`src/rtl/cpu_run_ctrl.sv`:
```
// Run-control sequencer: turns host RUN/QUIT/STEP/SET_BRK commands into
// start/quit pulses for the CPU status block, with step counting and a PC breakpoint.
module cpu_run_ctrl #(
  parameter int PC_W   = 32,
  parameter int STEP_W = 16
) (
  input  logic            clk,
  input  logic            rst,
  input  logic            cmd_valid,
  output logic            cmd_ready,
  input  logic [1:0]      cmd_op,
  input  logic [31:0]     cmd_arg,
  input  logic            stall,
  input  logic [PC_W-1:0] pc_if,
  output logic            cpu_start,
  output logic            quit_cmd,
  output logic            running,
  output logic            brk_hit,
  output logic            step_done
);

  typedef enum logic [1:0] {
    S_IDLE = 2'd0,
    S_RUN  = 2'd1,
    S_STEP = 2'd2,
    S_QUIT = 2'd3
  } state_t;

  localparam logic [1:0] OP_RUN  = 2'b00;
  localparam logic [1:0] OP_QUIT = 2'b01;
  localparam logic [1:0] OP_STEP = 2'b10;
  localparam logic [1:0] OP_BRK  = 2'b11;

  state_t            state;
  logic              brk_en;
  logic [PC_W-1:0]   brk_addr;
  logic [STEP_W-1:0] cnt;

  logic              accept;
  logic              host_quit;
  logic              brk_match;
  logic              step_end;
  logic [STEP_W-1:0] step_n;

  assign cmd_ready = (state != S_QUIT);
  assign accept    = cmd_valid & cmd_ready;
  assign host_quit = accept & (cmd_op == OP_QUIT);
  assign step_n    = cmd_arg[STEP_W-1:0];

  // Compare uses the registered breakpoint, so a SET_BRK in the same cycle
  // only takes effect from the next cycle.
  assign brk_match = brk_en & ~stall & (pc_if == brk_addr);
  assign step_end  = (cnt == STEP_W'(1)) & ~stall;

  always_ff @(posedge clk or posedge rst) begin
    if (rst) begin
      state     <= S_IDLE;
      cpu_start <= 1'b0;
      quit_cmd  <= 1'b0;
      running   <= 1'b0;
      brk_hit   <= 1'b0;
      step_done <= 1'b0;
      brk_en    <= 1'b0;
      brk_addr  <= '0;
      cnt       <= '0;
    end else begin
      cpu_start <= 1'b0;
      quit_cmd  <= 1'b0;
      step_done <= 1'b0;

      if (accept && cmd_op == OP_BRK) begin
        if (cmd_arg == 32'hFFFF_FFFF) begin
          brk_en <= 1'b0;
        end else begin
          brk_addr <= cmd_arg[PC_W-1:0];
          brk_en   <= 1'b1;
        end
      end

      case (state)
        S_IDLE: begin
          if (accept && cmd_op == OP_RUN) begin
            cpu_start <= 1'b1;
            brk_hit   <= 1'b0;
            running   <= 1'b1;
            state     <= S_RUN;
          end else if (accept && cmd_op == OP_STEP) begin
            if (step_n == '0) begin
              step_done <= 1'b1;
            end else begin
              cpu_start <= 1'b1;
              brk_hit   <= 1'b0;
              cnt       <= step_n;
              running   <= 1'b1;
              state     <= S_STEP;
            end
          end
        end

        S_RUN: begin
          if (brk_match || host_quit) begin
            quit_cmd <= 1'b1;
            running  <= 1'b0;
            state    <= S_QUIT;
            if (brk_match) brk_hit <= 1'b1;
          end
        end

        // All stop sources merge into a single quit pulse; each flag reports its own cause.
        S_STEP: begin
          if (!stall && cnt != '0) cnt <= cnt - STEP_W'(1);
          if (brk_match || host_quit || step_end) begin
            quit_cmd <= 1'b1;
            running  <= 1'b0;
            state    <= S_QUIT;
            if (brk_match) brk_hit <= 1'b1;
            if (step_end) step_done <= 1'b1;
          end
        end

        default: begin
          state <= S_IDLE;
        end
      endcase
    end
  end

endmodule

```
`config.mk`:
```
export PLATFORM = asap7
export DESIGN_NAME = cpu_run_ctrl
export DESIGN_NICKNAME = d
export VERILOG_FILES = /design/src/rtl/cpu_run_ctrl.sv
export SDC_FILE = /design/constraint.sdc
export NUM_CORES = 1
export LEC_CHECK = 0
export ABC_AREA = 0
export BUFFER_PORTS_ARGS = -buffer_cell BUFx2_ASAP7_75t_R
export CORE_MARGIN = 1
export CORE_UTILIZATION = 55
export CORNER = TC
export CTS_CLUSTER_DIAMETER = 15
export DETAILED_ROUTE_END_ITERATION = 6
export GPL_ROUTABILITY_DRIVEN = 0
export PLACE_DENSITY_LB_ADDON = 0.1
export SYNTH_ARGS = -nofsm -noshare
export SYNTH_HDL_FRONTEND = slang
export SYNTH_SLANG_ARGS = --single-unit
export TNS_END_PERCENT = 20
```
`constraint.sdc`:
```
# times in ps, capacitances in fF
create_clock -name clk -period 359 [get_ports clk]
set_clock_uncertainty 15 [all_clocks]
set_input_delay 53.85 -clock clk [delete_from_list [all_inputs] [get_ports clk]]
set_output_delay 53.85 -clock clk [all_outputs]
set_load 1 [all_outputs]
```
* Word-level counts from Yosys, hierarchy flattened
Index checks and enable logic that the tools add are counted.
** Word-level totals
- Bits in registers :: 56
- Bits of input ports :: 70
- Output and inout port bits :: 6
- Logic and storage cells :: 89
** Operators by class
- Add/subtract/negate cells :: 1
- Equality and inequality tests :: 17
- Multiplexer cells :: 38
- Bitwise logic cells :: 7
- Reduce and logical (&&, ||, !) cells :: 17
** Operator list (number)
- 16-bit 2-to-1 mux :: 4
- 32-bit == test :: 1
- 32-bit == test (second input constant) :: 1
- 16-bit case mux with 2 select lines :: 1
- 1-bit 2-to-1 mux :: 23
- 16-bit by 1-bit == test with 1-bit output (second input constant) :: 1
- 16-bit logical NOT :: 1
- 16-bit nonzero test :: 1
- 16-bit by 1-bit subtractor with 16-bit output (second input constant) :: 1
- 2-bit != test (second input constant) :: 7
- 2-bit 2-to-1 mux :: 5
- 5-bit AND reduction :: 2
- 2-bit == test (second input constant) :: 3
- 3-bit != test (second input constant) :: 2
- 1-bit case mux with 3 select lines :: 2
- 2-bit case mux with 3 select lines :: 1
- 1-bit bitwise AND :: 5
- 2-bit by 1-bit == test with 1-bit output (second input constant) :: 2
- 1-bit logical AND :: 4
- 2-bit logical NOT :: 2
- 1-bit case mux with 2 select lines :: 2
- 4-bit AND reduction :: 1
- 3-bit nonzero test :: 1
- 1-bit logical OR :: 2
- other kinds (4) :: 5

* Longest topological paths before layout
Gate-level depths: netlist (run 1).
- Depth in word-level cells :: 7
- Mapped depth :: 8
- Depth with buffers taken out :: 6

* Worst setup path before layout (run 1)
No wires, ideal clock.
- Kind :: flip-flop to flip-flop
- Start :: register cnt[9]
- End :: register cnt[3]
- Library setup time :: 26.2 ps
- Arrival :: 269.0 ps
- Data required time :: 317.8 ps
- Slack :: 48.8 ps
- Stages on the path, launching flop included :: 8
- Path buffers :: 1
- Period minus slack after synthesis :: 310.2 ps
- Cells stage by stage :: DFFASRHQNx1 -> AND3x1 -> AND3x2 -> AOI211x1 -> AO21x2 -> BUFx6f -> OA21x2 -> OAI22x1
** On the way
- Cells in the longest elaborated chain, start to end :: 4
** Ends and longest elaborated chain
- start: declaration :: RTL line 37 : logic [STEP_W-1:0] cnt;
- start signal: assignment :: RTL line 93 : cnt <= step_n;
- start signal: assignment :: RTL line 111 : if (!stall && cnt != '0) cnt <= cnt - STEP_W'(1);
- 16-bit nonzero test :: RTL line 111
- 1-bit logical AND :: RTL line 111
- 2-bit != test (no source line)
- 5-bit AND reduction (no source line)
No other way between the ends.
A chain may end at the register's enable or synchronous reset.

* Worst setup path in the final report (run 1)
- Start :: register state[0]
- End :: register brk_addr[0]
** On the way
- Cells in the longest elaborated chain, start to end :: 4
** Ends and longest elaborated chain
- start: declaration :: RTL line 34 : state_t state;
- start signal: assignment :: RTL line 57 : state <= S_IDLE;
- start signal: assignment :: RTL line 86 : state <= S_RUN;
- start signal: assignment :: RTL line 95 : state <= S_STEP;
- 2-bit != test :: RTL line 45 : assign cmd_ready = (state != S_QUIT);
- 1-bit bitwise AND :: RTL line 46 : assign accept = cmd_valid & cmd_ready;
- 1-bit logical AND :: RTL line 71 : if (accept && cmd_op == OP_BRK) begin
- 2-bit AND reduction (no source line)
- end signal: assignment :: RTL line 75 : brk_addr <= cmd_arg[PC_W-1:0];
- end: declaration :: RTL line 36 : logic [PC_W-1:0] brk_addr;
No other way between the ends.

==> results.md, run 1 <==
* Setup slack at placement at 32.14 ps
* Remaining global-route overflow at 0
* FP Rows at 35
* Num CTS Buffers at 5
* Peak supply drop at 4027 uV
* Die X-Extent at 11.59 um
* FF+latch count, synth at 56
* CP max FO at 44
* Pleak at 42.62 nW
* Critical-path top delay cell: DFFASRHQNx1
* DR pass1 iterations at 2
* CP bufs+invs at 1
* Multi-input gate area at 26.70 um2
* Drt drc at 0
* Fin nets at 579
* RSZ-0062 raised after global routing: no
* Most used DFF post-synth: DFFASRHQNx1
* CP required at 391 ps
* Tot Pwr at 0.0009234 W
* Die Height at 11.59 um
* Hold Path Class: input port to async pin
* Highest routed layer: M5
* PwrDens at 14470 nW/um2
* Worst Setup Path Type: flop to flop
* Layout cell share with drive strength beyond 1 at 39.80%
* Placeable Area at 90.32 um2
* Total number of vias at 3892
* Failing checks: hold timing
* Clock latency on the worst-skew pair at 62 ps
* Netlist cell types at 40
* Reg area at 21.23 um2
* Status: complete, but fails checks
* Vias in the first global route at 3798
* DRC violation total after the first TritonRoute iteration at 116
* Crit-path leading delay family: simple AND/OR/NAND/NOR gates
* Max Cap Violations at 0
* Die Footprint at 134.4 um2
* First-pass GRT wire length at 1.809 mm
* Final WS setup at 16.82 ps
* H-tree Lvls at 2
* Clk root buf: BUFx2
* TritonCTS clock tree: built
* Fin Setup TNS at 0 ps
* Vias/cell at 6.710
* # fillers at 501
* Startpoint types: flop
* GRT Overall Usage at 10.18%
* Slew headroom at 52.97%
* Crit-path max cell delay at 104 ps
* Crit. End Element: flop
* F_max at 2922 MHz
* Post-Route WL at 1.095 mm
* Reg clk slew, reported paths at 55 ps
* Max clock buf depth at 2
* DRT antenna net count at 0
* Final Util at 70.65%
* Final hold vios at 1
* WP data arrival at 374 ps
* DR WL/cell at 1.888 um
* Worst R2R Setup Slack at 17 ps
* Ys Warns at 1
* Avg Cell Area, Syn at 0.1498 um2
* Setup violations, final at 0
* I/O Pins at 76
* Area Overhead vs Synth at 26.07%
* Hold_ws at -0.03562 ps
* Hpwl dp at 830.6 um
* Synth Instances at 338
* Routed length on M2 at 405 um
* Post-cts sizing count at 0
* M4 Wirelength at 114 um
* Diode count at 0
* Async SR Flop Fraction at 100.0%
* Largest net degree at the start of global routing at 45
* Num Clock Sinks at 56
* Fin crit share at 95.32%
* Initial Util at 56.05%
* WL M3 at 528 um
* Max Slew Vio Count at 0
* IO buf count at 75
* Final min period at 342.2 ps
* Least-Margin Pin Slew at 150.5 ps
* Sequential share of the synthesized area at 41.94%
* Worst path cell trace: NOR2x1 -> OR4x1 -> BUFx6f -> NAND2x1 -> OA21x2
* Synthesized area at 50.62 um2
==> sequential cells by signal, summed over array words and instances (netlist names) <==
register / count
brk_hit: 1
brk_addr: 32
quit_cmd: 1
cpu_start: 1
cnt: 16
running: 1
step_done: 1
brk_en: 1
state: 2
==> report_power, final <==
part	internal (W)	leakage (nW)	total (W)	switching, W
combinational	0.000236	31.3	0.000449	0.000213
sequential	0.000299	10.3	0.000381	0.0000825
clock	0.0000302	0.929	0.0000936	0.0000634
==> path summary, 6_finish.rpt <==
| path | startpoint | to | cells after the start |
|---|---|---|---|
| max | state[0] | brk_addr[0] | 5 |
| min | rst | cnt[11] | 2 |
| max reg2reg | state[0] | brk_addr[0] | 5 |
| min reg2reg | brk_en | brk_en | 1 |
| max in group asynchronous | rst | brk_addr[6] | 3 |
| min in group clk | cmd_arg[27] | brk_addr[27] | 3 |
==> cell usage in the layout (no fill, tap or decap), drive strengths merged <==
master	netlist	final
BUF	15	130
DFFASRHQN	56	56
TIEHI	1	56
NAND2	38	38
OA21	37	37
INV	27	29
XNOR2	23	23
AO21	20	20
AND4	13	13
AND3	12	12
NOR2	11	11
OR4	11	11
AOI22	9	9
AOI21	9	9
AND5	8	8
AND2	7	7
OR3	7	7
OAI22	7	7
OAI21	6	6
AOI211	4	4
AO32	3	3
OR5	3	3
OA211	2	2
AO31	2	2
NAND3	1	1
AO22	1	1
AO221	1	1
AO222	1	1
NOR3	1	1
OA22	1	1
OR2	1	1
==> final cells by class <==
| type | count | share of cell area (%) |
|---|---|---|
| flip-flops and latches | 56 | 33.26 |
| well taps | 70 | 3.199 |
| multi-input cells | 239 | 41.83 |
| clock buffers | 6 | 0.8910 |
| tie cells | 56 | 3.838 |
| inverters | 27 | 1.896 |
| repair buffers | 124 | 14.74 |
| clock inverters | 2 | 0.3427 |
==> metrics by stage <==
| step | area (um2) | instances |
|---|---|---|
| after CTS | 63.82 | 580 |
| final | 63.82 | 580 |
| after global placement | 60.70 | 540 |
| after global routing | 63.82 | 580 |
| after detailed placement | 60.70 | 540 |
| after floorplan | 53.03 | 393 |
==> worst reg2reg max path, delay by kind of cell (launching register included) <==
family	cells	stage delay, ps
DFF	1	104
buffers and inverters	1	36
and+or+nand+nor	3	148
AOI/OAI and AO/OA	1	25
==> cell usage after synthesis (2+ instances only) <==
cell type | n | area, um2
DFFASRHQNx1 | 56 | 21.23
NAND2x1 | 37 | 3.237
OA21x2 | 37 | 3.776
INVx1 | 26 | 1.137
AO21x1 | 17 | 1.487
XNOR2x1 | 13 | 2.274
AND4x1 | 12 | 1.225
NOR2x1 | 11 | 0.9623
AND3x1 | 10 | 0.8748
OR4x1 | 10 | 1.021
XNOR2x2 | 10 | 1.604
AOI21x1 | 9 | 1.050
AOI22x1 | 9 | 1.312
AND5x1 | 8 | 0.9331
AND2x2 | 7 | 0.6124
OAI22x1 | 7 | 1.021
OR3x1 | 7 | 0.6124
BUFx2 | 6 | 0.4374
OAI21x1 | 6 | 0.6998
BUFx3 | 5 | 0.4374
AOI211x1 | 4 | 0.6998
BUFx6f | 4 | 0.5832
AO21x2 | 3 | 0.3062
AO32x1 | 3 | 0.3499
OR5x1 | 3 | 0.3499
AND3x2 | 2 | 0.2041
AO31x2 | 2 | 0.4666
OA211x2 | 2 | 0.2333
==> routing by layer <==
| metal | track usage [%] | up-vias |
|---|---|---|
| M1 | - | 1476 |
| M2 | 24.28 | 2122 |
| M3 | 20.49 | 252 |
| M4 | 2.069 | 42 |
| M5 | 3.030 | 0 |
| M6 | 0 | 0 |
| M7 | 0 | - |
==> repair_timing <==
| action | CTS | global route |
|---|---|---|
| hold buffers | 32 | 0 |
| endpoints found under the hold margin | 40 | 0 |
| setup buffers | 0 | 0 |
==> cells by family (layout without fill, tap and decap cells) <==
logic type,after synthesis,in the layout,synth area share [%]
flops,56,56,41.94
other cells,1,56,0.08641
simple gates,113,113,21.37
compound gates,103,103,23.70
xor+xnor,23,23,7.661
buf+inv,42,159,5.242
Note: power is estimated with default switching activity, not from simulation.
==> run 2: changes to the inputs <==
--- a/config.mk
+++ b/config.mk
@@ -10,6 +10,7 @@
 export CORE_MARGIN = 1
 export CORE_UTILIZATION = 55
 export CORNER = TC
+export CTS_BUF_LIST = BUFx8_ASAP7_75t_R
 export CTS_CLUSTER_DIAMETER = 15
 export DETAILED_ROUTE_END_ITERATION = 6
 export GPL_ROUTABILITY_DRIVEN = 0
==> results.md, run 2 (synthesis gave the netlist of run 1 again) <==
* Internal Power at 0.0005847 W
* DRC violation total after the first TritonRoute iteration at 74
* Tot Pwr at 0.0009442 W
* Remaining global-route overflow at 0
* Crit. End Element: flop
* IO buf count at 75
* Setup violations, final at 0
* Worst Setup Path Type: flop to flop
* Clk root buf: BUFx8
* Most common cell after layout, fill and taps aside: BUFx2
* Fin Setup TNS at 0 ps
* Most frequent cells in the layout: BUFx2, DFFASRHQNx1, TIEHIx1
* CP max FO at 44
* Post-cts sizing count at 0
* Vias in the first global route at 3666
* Hpwl dp at 830.6 um
* Final WS setup at 22.59 ps
* Die X-Extent at 11.59 um
* Worst R2R Setup Slack at 23 ps
* Total number of vias at 3773
* Max Cap Violations at 0
* Area Overhead vs Synth at 22.18%
* RSZ-0062 raised after global routing: no
* Max clock buf depth at 2
* Fin crit share at 93.71%
* Clock latency on the worst-skew pair at 51 ps
* Crit-path max cell delay at 95 ps
* Number of flip-flops under the largest register name at 32
* PwrDens at 15270 nW/um2
* First-pass GRT wire length at 1.739 mm
* FP Rows at 35
* Initial Util at 56.05%
* Drt drc at 0
* CP required at 378 ps
* Largest registers: brk_addr x32, cnt x16, state x2
* CP bufs+invs at 1
* GRT Overall Usage at 9.819%
* Final min period at 336.4 ps
* Hold Path Class: input port to flop
* Net Switching at 0.0003595 W
* Die Height at 11.59 um
* Status: finished clean
* Most flops, register: brk_addr
* TritonCTS clock tree: built
* Setup slack at placement at 32.14 ps
* Peak supply drop at 4282 uV
* Buffer count from post-CTS setup fixing at 0
* Post-Route WL at 1.066 mm
* Placeable Area at 90.32 um2
* Final hold vios at 0
* Vias/cell at 6.885
* DR WL/cell at 1.945 um
* Comb power frac at 46.9%
* WP data arrival at 355 ps
* Crit-path leading delay family: simple AND/OR/NAND/NOR gates
* Die Footprint at 134.4 um2
* Max Slew Vio Count at 0
* Num Clock Sinks at 56
* Least-Margin Pin Slew at 150.0 ps
* Sequential Power Share at 40.6%
* Largest net degree at the start of global routing at 45
* Sw frac at 38.07%
* F_max at 2973 MHz
* Fin nets at 547
* Worst path cell trace: NOR2x1 -> OR4x1 -> BUFx6f -> NAND2x1 -> OA21x2
* Slew headroom at 53.13%
* Count of hold-fix buffers inserted at cts at 0
* Critical-path top delay cell: DFFASRHQNx1
* Clk pwr share at 12.5%
* I/O Pins at 76
* Layout cell share with drive strength beyond 1 at 35.77%
* Reg clk slew, reported paths at 21 ps
* Num CTS Buffers at 5
* DRT antenna net count at 0
* H-tree Lvls at 2
* Diode count at 0
* DR pass1 iterations at 2
* Pleak at 41.03 nW
* Startpoint types: flop
run 2: cell types whose count changed in the layout (fill, tap and decap cells not counted), sizes merged:
cell / change
INV: +1
BUF: -33
run 2: per-layer routing:
metal	wire length (um)	up-vias	GRT usage, %	part of all wire [%]
M3	509	263	19.44	48
M5	42	0	3.183	3.9
M2	389	2054	23.58	36
M1	-	1415	-	-
M4	124	41	2.010	12
M6	0	0	0	0
M7	0	-	0	0
run 2: final cells by class:
cell class | instances | area, um2
inverter | 27 | 1.210
clock buffer | 5 | 0.8748
sequential | 56 | 21.23
clock inverter | 3 | 0.2770
fill | 515 | 28.47
multi-input combinational | 239 | 26.70
timing repair buffer | 92 | 7.071
tap | 70 | 2.041
tie | 56 | 2.449
run 2: worst paths after layout:
| check | from | to | cells past startpoint |
|---|---|---|---|
| min | cmd_arg[27] | brk_addr[27] | 2 |
| max reg2reg | state[0] | brk_addr[0] | 5 |
| max | state[0] | brk_addr[0] | 5 |
| max in group asynchronous | rst | cnt[15] | 3 |
| min reg2reg | brk_en | brk_en | 1 |
| min in group asynchronous | rst | cnt[10] | 2 |
run 2: worst register-to-register path, stage delays in order (launching register included):
cell,delay (ps)
DFFASRHQNx1,95
NOR2x1,51
OR4x1,53
BUFx6f,35
NAND2x1,46
OA21x2,25
run 2: power by group through the flow:
stage | clock network, W | registers (W) | logic [W]
after floorplan | 0 | 0.000382 | 0.000370
after global placement | 0 | 0.000387 | 0.000436
after detailed placement | 0 | 0.000388 | 0.000440
after CTS | 0.000119 | 0.000383 | 0.000443
after global routing | 0.000124 | 0.000389 | 0.000465
final | 0.000118 | 0.000383 | 0.000443
run 2: metrics by stage:
| step | cells | util (%) | hold WS (ps) | cell area [um2] |
|---|---|---|---|---|
| detailed placement | 540 | 67.20 | 43.03 | 60.70 |
| finish | 548 | 68.47 | 10.89 | 61.85 |
| global route | 548 | 68.47 | 9.138 | 61.85 |
| floorplan | 393 | - | 39.10 | 53.03 |
| CTS | 548 | 68.47 | 10.70 | 61.85 |
| global placement | 540 | 67.20 | 42.43 | 60.70 |
==> run 3: changes to the inputs <==
--- a/config.mk
+++ b/config.mk
@@ -7,7 +7,7 @@
 export LEC_CHECK = 0
 export ABC_AREA = 0
 export BUFFER_PORTS_ARGS = -buffer_cell BUFx2_ASAP7_75t_R
-export CORE_MARGIN = 1
+export CORE_MARGIN = 1.5
 export CORE_UTILIZATION = 55
 export CORNER = TC
 export CTS_BUF_LIST = BUFx8_ASAP7_75t_R
==> results.md, run 3 (synthesis gave the netlist of run 1 again) <==
* Number of flip-flops under the largest register name at 32
* Largest registers: brk_addr x32, cnt x16, state x2
* Clk root buf: BUFx8
* Status: finished clean
* Hpwl dp at 846.9 um
* Most common cell after layout, fill and taps aside: BUFx2
* Drt drc at 0
* Sequential Power Share at 40.4%
* Setup slack at placement at 32.52 ps
* RR Startpoint: state[0]
* GRT Overall Usage at 8.379%
* Comb power frac at 47.3%
* Internal Power at 0.0005860 W
* # fillers at 540
* Sw frac at 37.92%
* RSZ-0062 raised after global routing: no
* Placeable Area at 90.32 um2
* Final min period at 335.6 ps
* Remaining global-route overflow at 0
* DR WL/cell at 2.007 um
* Area Overhead vs Synth at 22.49%
* Worst R2R Setup Slack at 23 ps
* Reg clk slew, reported paths at 21 ps
* Worst Setup Path Type: flop to flop
* Clock latency on the worst-skew pair at 51 ps
* First-pass GRT wire length at 1.774 mm
* RR Endpoint: brk_addr[26]
* Max Slew Vio Count at 0
* Final hold vios at 0
* Slew headroom at 44.87%
* I/O Pins at 76
* IO buf count at 75
* Multi-input gate area at 26.70 um2
* DP Cell Count at 539
* CP required at 377 ps
* Total number of vias at 3795
* Reg area at 21.23 um2
* Startpoint types: flop
* Fin Setup TNS at 0 ps
* Peak supply drop at 4210 uV
* Fin crit share at 93.47%
* Hold Path Class: input port to flop
* Post-Route WL at 1.098 mm
* Num CTS Buffers at 5
* Largest net degree at the start of global routing at 66
* Pleak at 41.00 nW
* WP data arrival at 354 ps
* Diode count at 0
* Crit. End Element: flop
* Max clock buf depth at 2
* Die X-Extent at 12.59 um
* Num Clock Sinks at 56
* Buffer count from post-CTS setup fixing at 0
* F_max at 2980 MHz
* PwrDens at 15230 nW/um2
* TritonCTS clock tree: built
* Least-Margin Pin Slew at 176.4 ps
* Most flops, register: brk_addr
* Net Switching at 0.0003580 W
* Die Height at 12.59 um
* CP max FO at 65
* Max Cap Violations at 0
* Setup violations, final at 0
* Vias in the first global route at 3579
* Non-Filler Instances at 547
* Worst r2r path cells at 5
* FP Rows at 35
* DRC violation total after the first TritonRoute iteration at 86
* H-tree Lvls at 2
* Die Footprint at 158.6 um2
* Count of hold-fix buffers inserted at cts at 0
* Layout cell share with drive strength beyond 1 at 35.64%
* Most frequent cells in the layout: BUFx2, DFFASRHQNx1, TIEHIx1
* Post-cts sizing count at 0
* CP startpoint: state[0]
* CP Capture Point: brk_addr[26]
* Fin nets at 546
* Final WS setup at 23.45 ps
* Vias/cell at 6.938
* DRT antenna net count at 0
* Initial Util at 56.05%
* DR pass1 iterations at 4
* Clk pwr share at 12.3%
==> run 3: changes by cell type in the layout (fill, tap and decap cells not counted) <==
cell,delta
BUFx6f,-1
INVx4,+1
INVx6,-1
CKINVDCx5p33,+1
INVx5,-1
BUFx3,-1
BUFx10,+1
==> run 3: critical path, stage by stage (launching register included) <==
cell and delay (ps):
DFFASRHQNx1 94, NOR2x1 50, OR4x1 49, BUFx10 38, NAND2x1 25, OA21x2 25
==> run 3: power groups by stage <==
stage	Sequential [W]	Clock, W	Combinational [W]
after floorplan	0.000382	0	0.000370
after global placement	0.000386	0	0.000440
after detailed placement	0.000387	0	0.000444
after CTS	0.000382	0.000117	0.000446
after global routing	0.000388	0.000123	0.000468
final	0.000382	0.000116	0.000446
==> run 3: metrics by stage <==
| stage | util (%) | total power, W | hold WS (ps) | area, um2 |
|---|---|---|---|---|
| floorplan | - | 0.0007519 | 39.10 | 53.03 |
| global placement | 67.17 | 0.0008256 | 42.52 | 60.67 |
| detailed placement | 67.17 | 0.0008313 | 45.19 | 60.67 |
| CTS | 68.65 | 0.0009455 | 10.67 | 62.01 |
| global route | 68.65 | 0.0009791 | 9.977 | 62.01 |
| finish | 68.65 | 0.0009441 | 11.03 | 62.01 |
==> run 3: area by class of cell <==
type | instances | share of cell area [%]
clock inverter | 3 | 0.7524
clock buffer | 5 | 1.411
inverter | 27 | 1.952
timing repair buffer | 91 | 11.36
tie | 56 | 3.950
multi-input combinational | 239 | 43.05
sequential | 56 | 34.23
tap | 70 | 3.292
==> run 3: how the worst min path moves through the flow <==
stage          slack (ps)   startpoint            to  cells past startpoint
6_report               11  cmd_arg[29]  brk_addr[29]                      2
5_1_grt                10  cmd_arg[19]  brk_addr[19]                      2
4_1_cts                11  cmd_arg[29]  brk_addr[29]                      2
3_5_place_dp           45      brk_hit       brk_hit                      1
3_3_place_gp           43       brk_en        brk_en                      1
2_1_floorplan          39       brk_en        brk_en                      1
==> run 3: per-layer routing <==
layer | vias up | wire, um | share of wire [%] | track usage, %
M3 | 271 | 511 | 47 | 15.89
M2 | 2073 | 416 | 38 | 20.00
M6 | 0 | 0 | 0 | 0
M4 | 43 | 113 | 10 | 2.087
M5 | 0 | 57 | 5.2 | 3.183
M7 | - | 0 | 0 | 0
M1 | 1408 | - | - | -
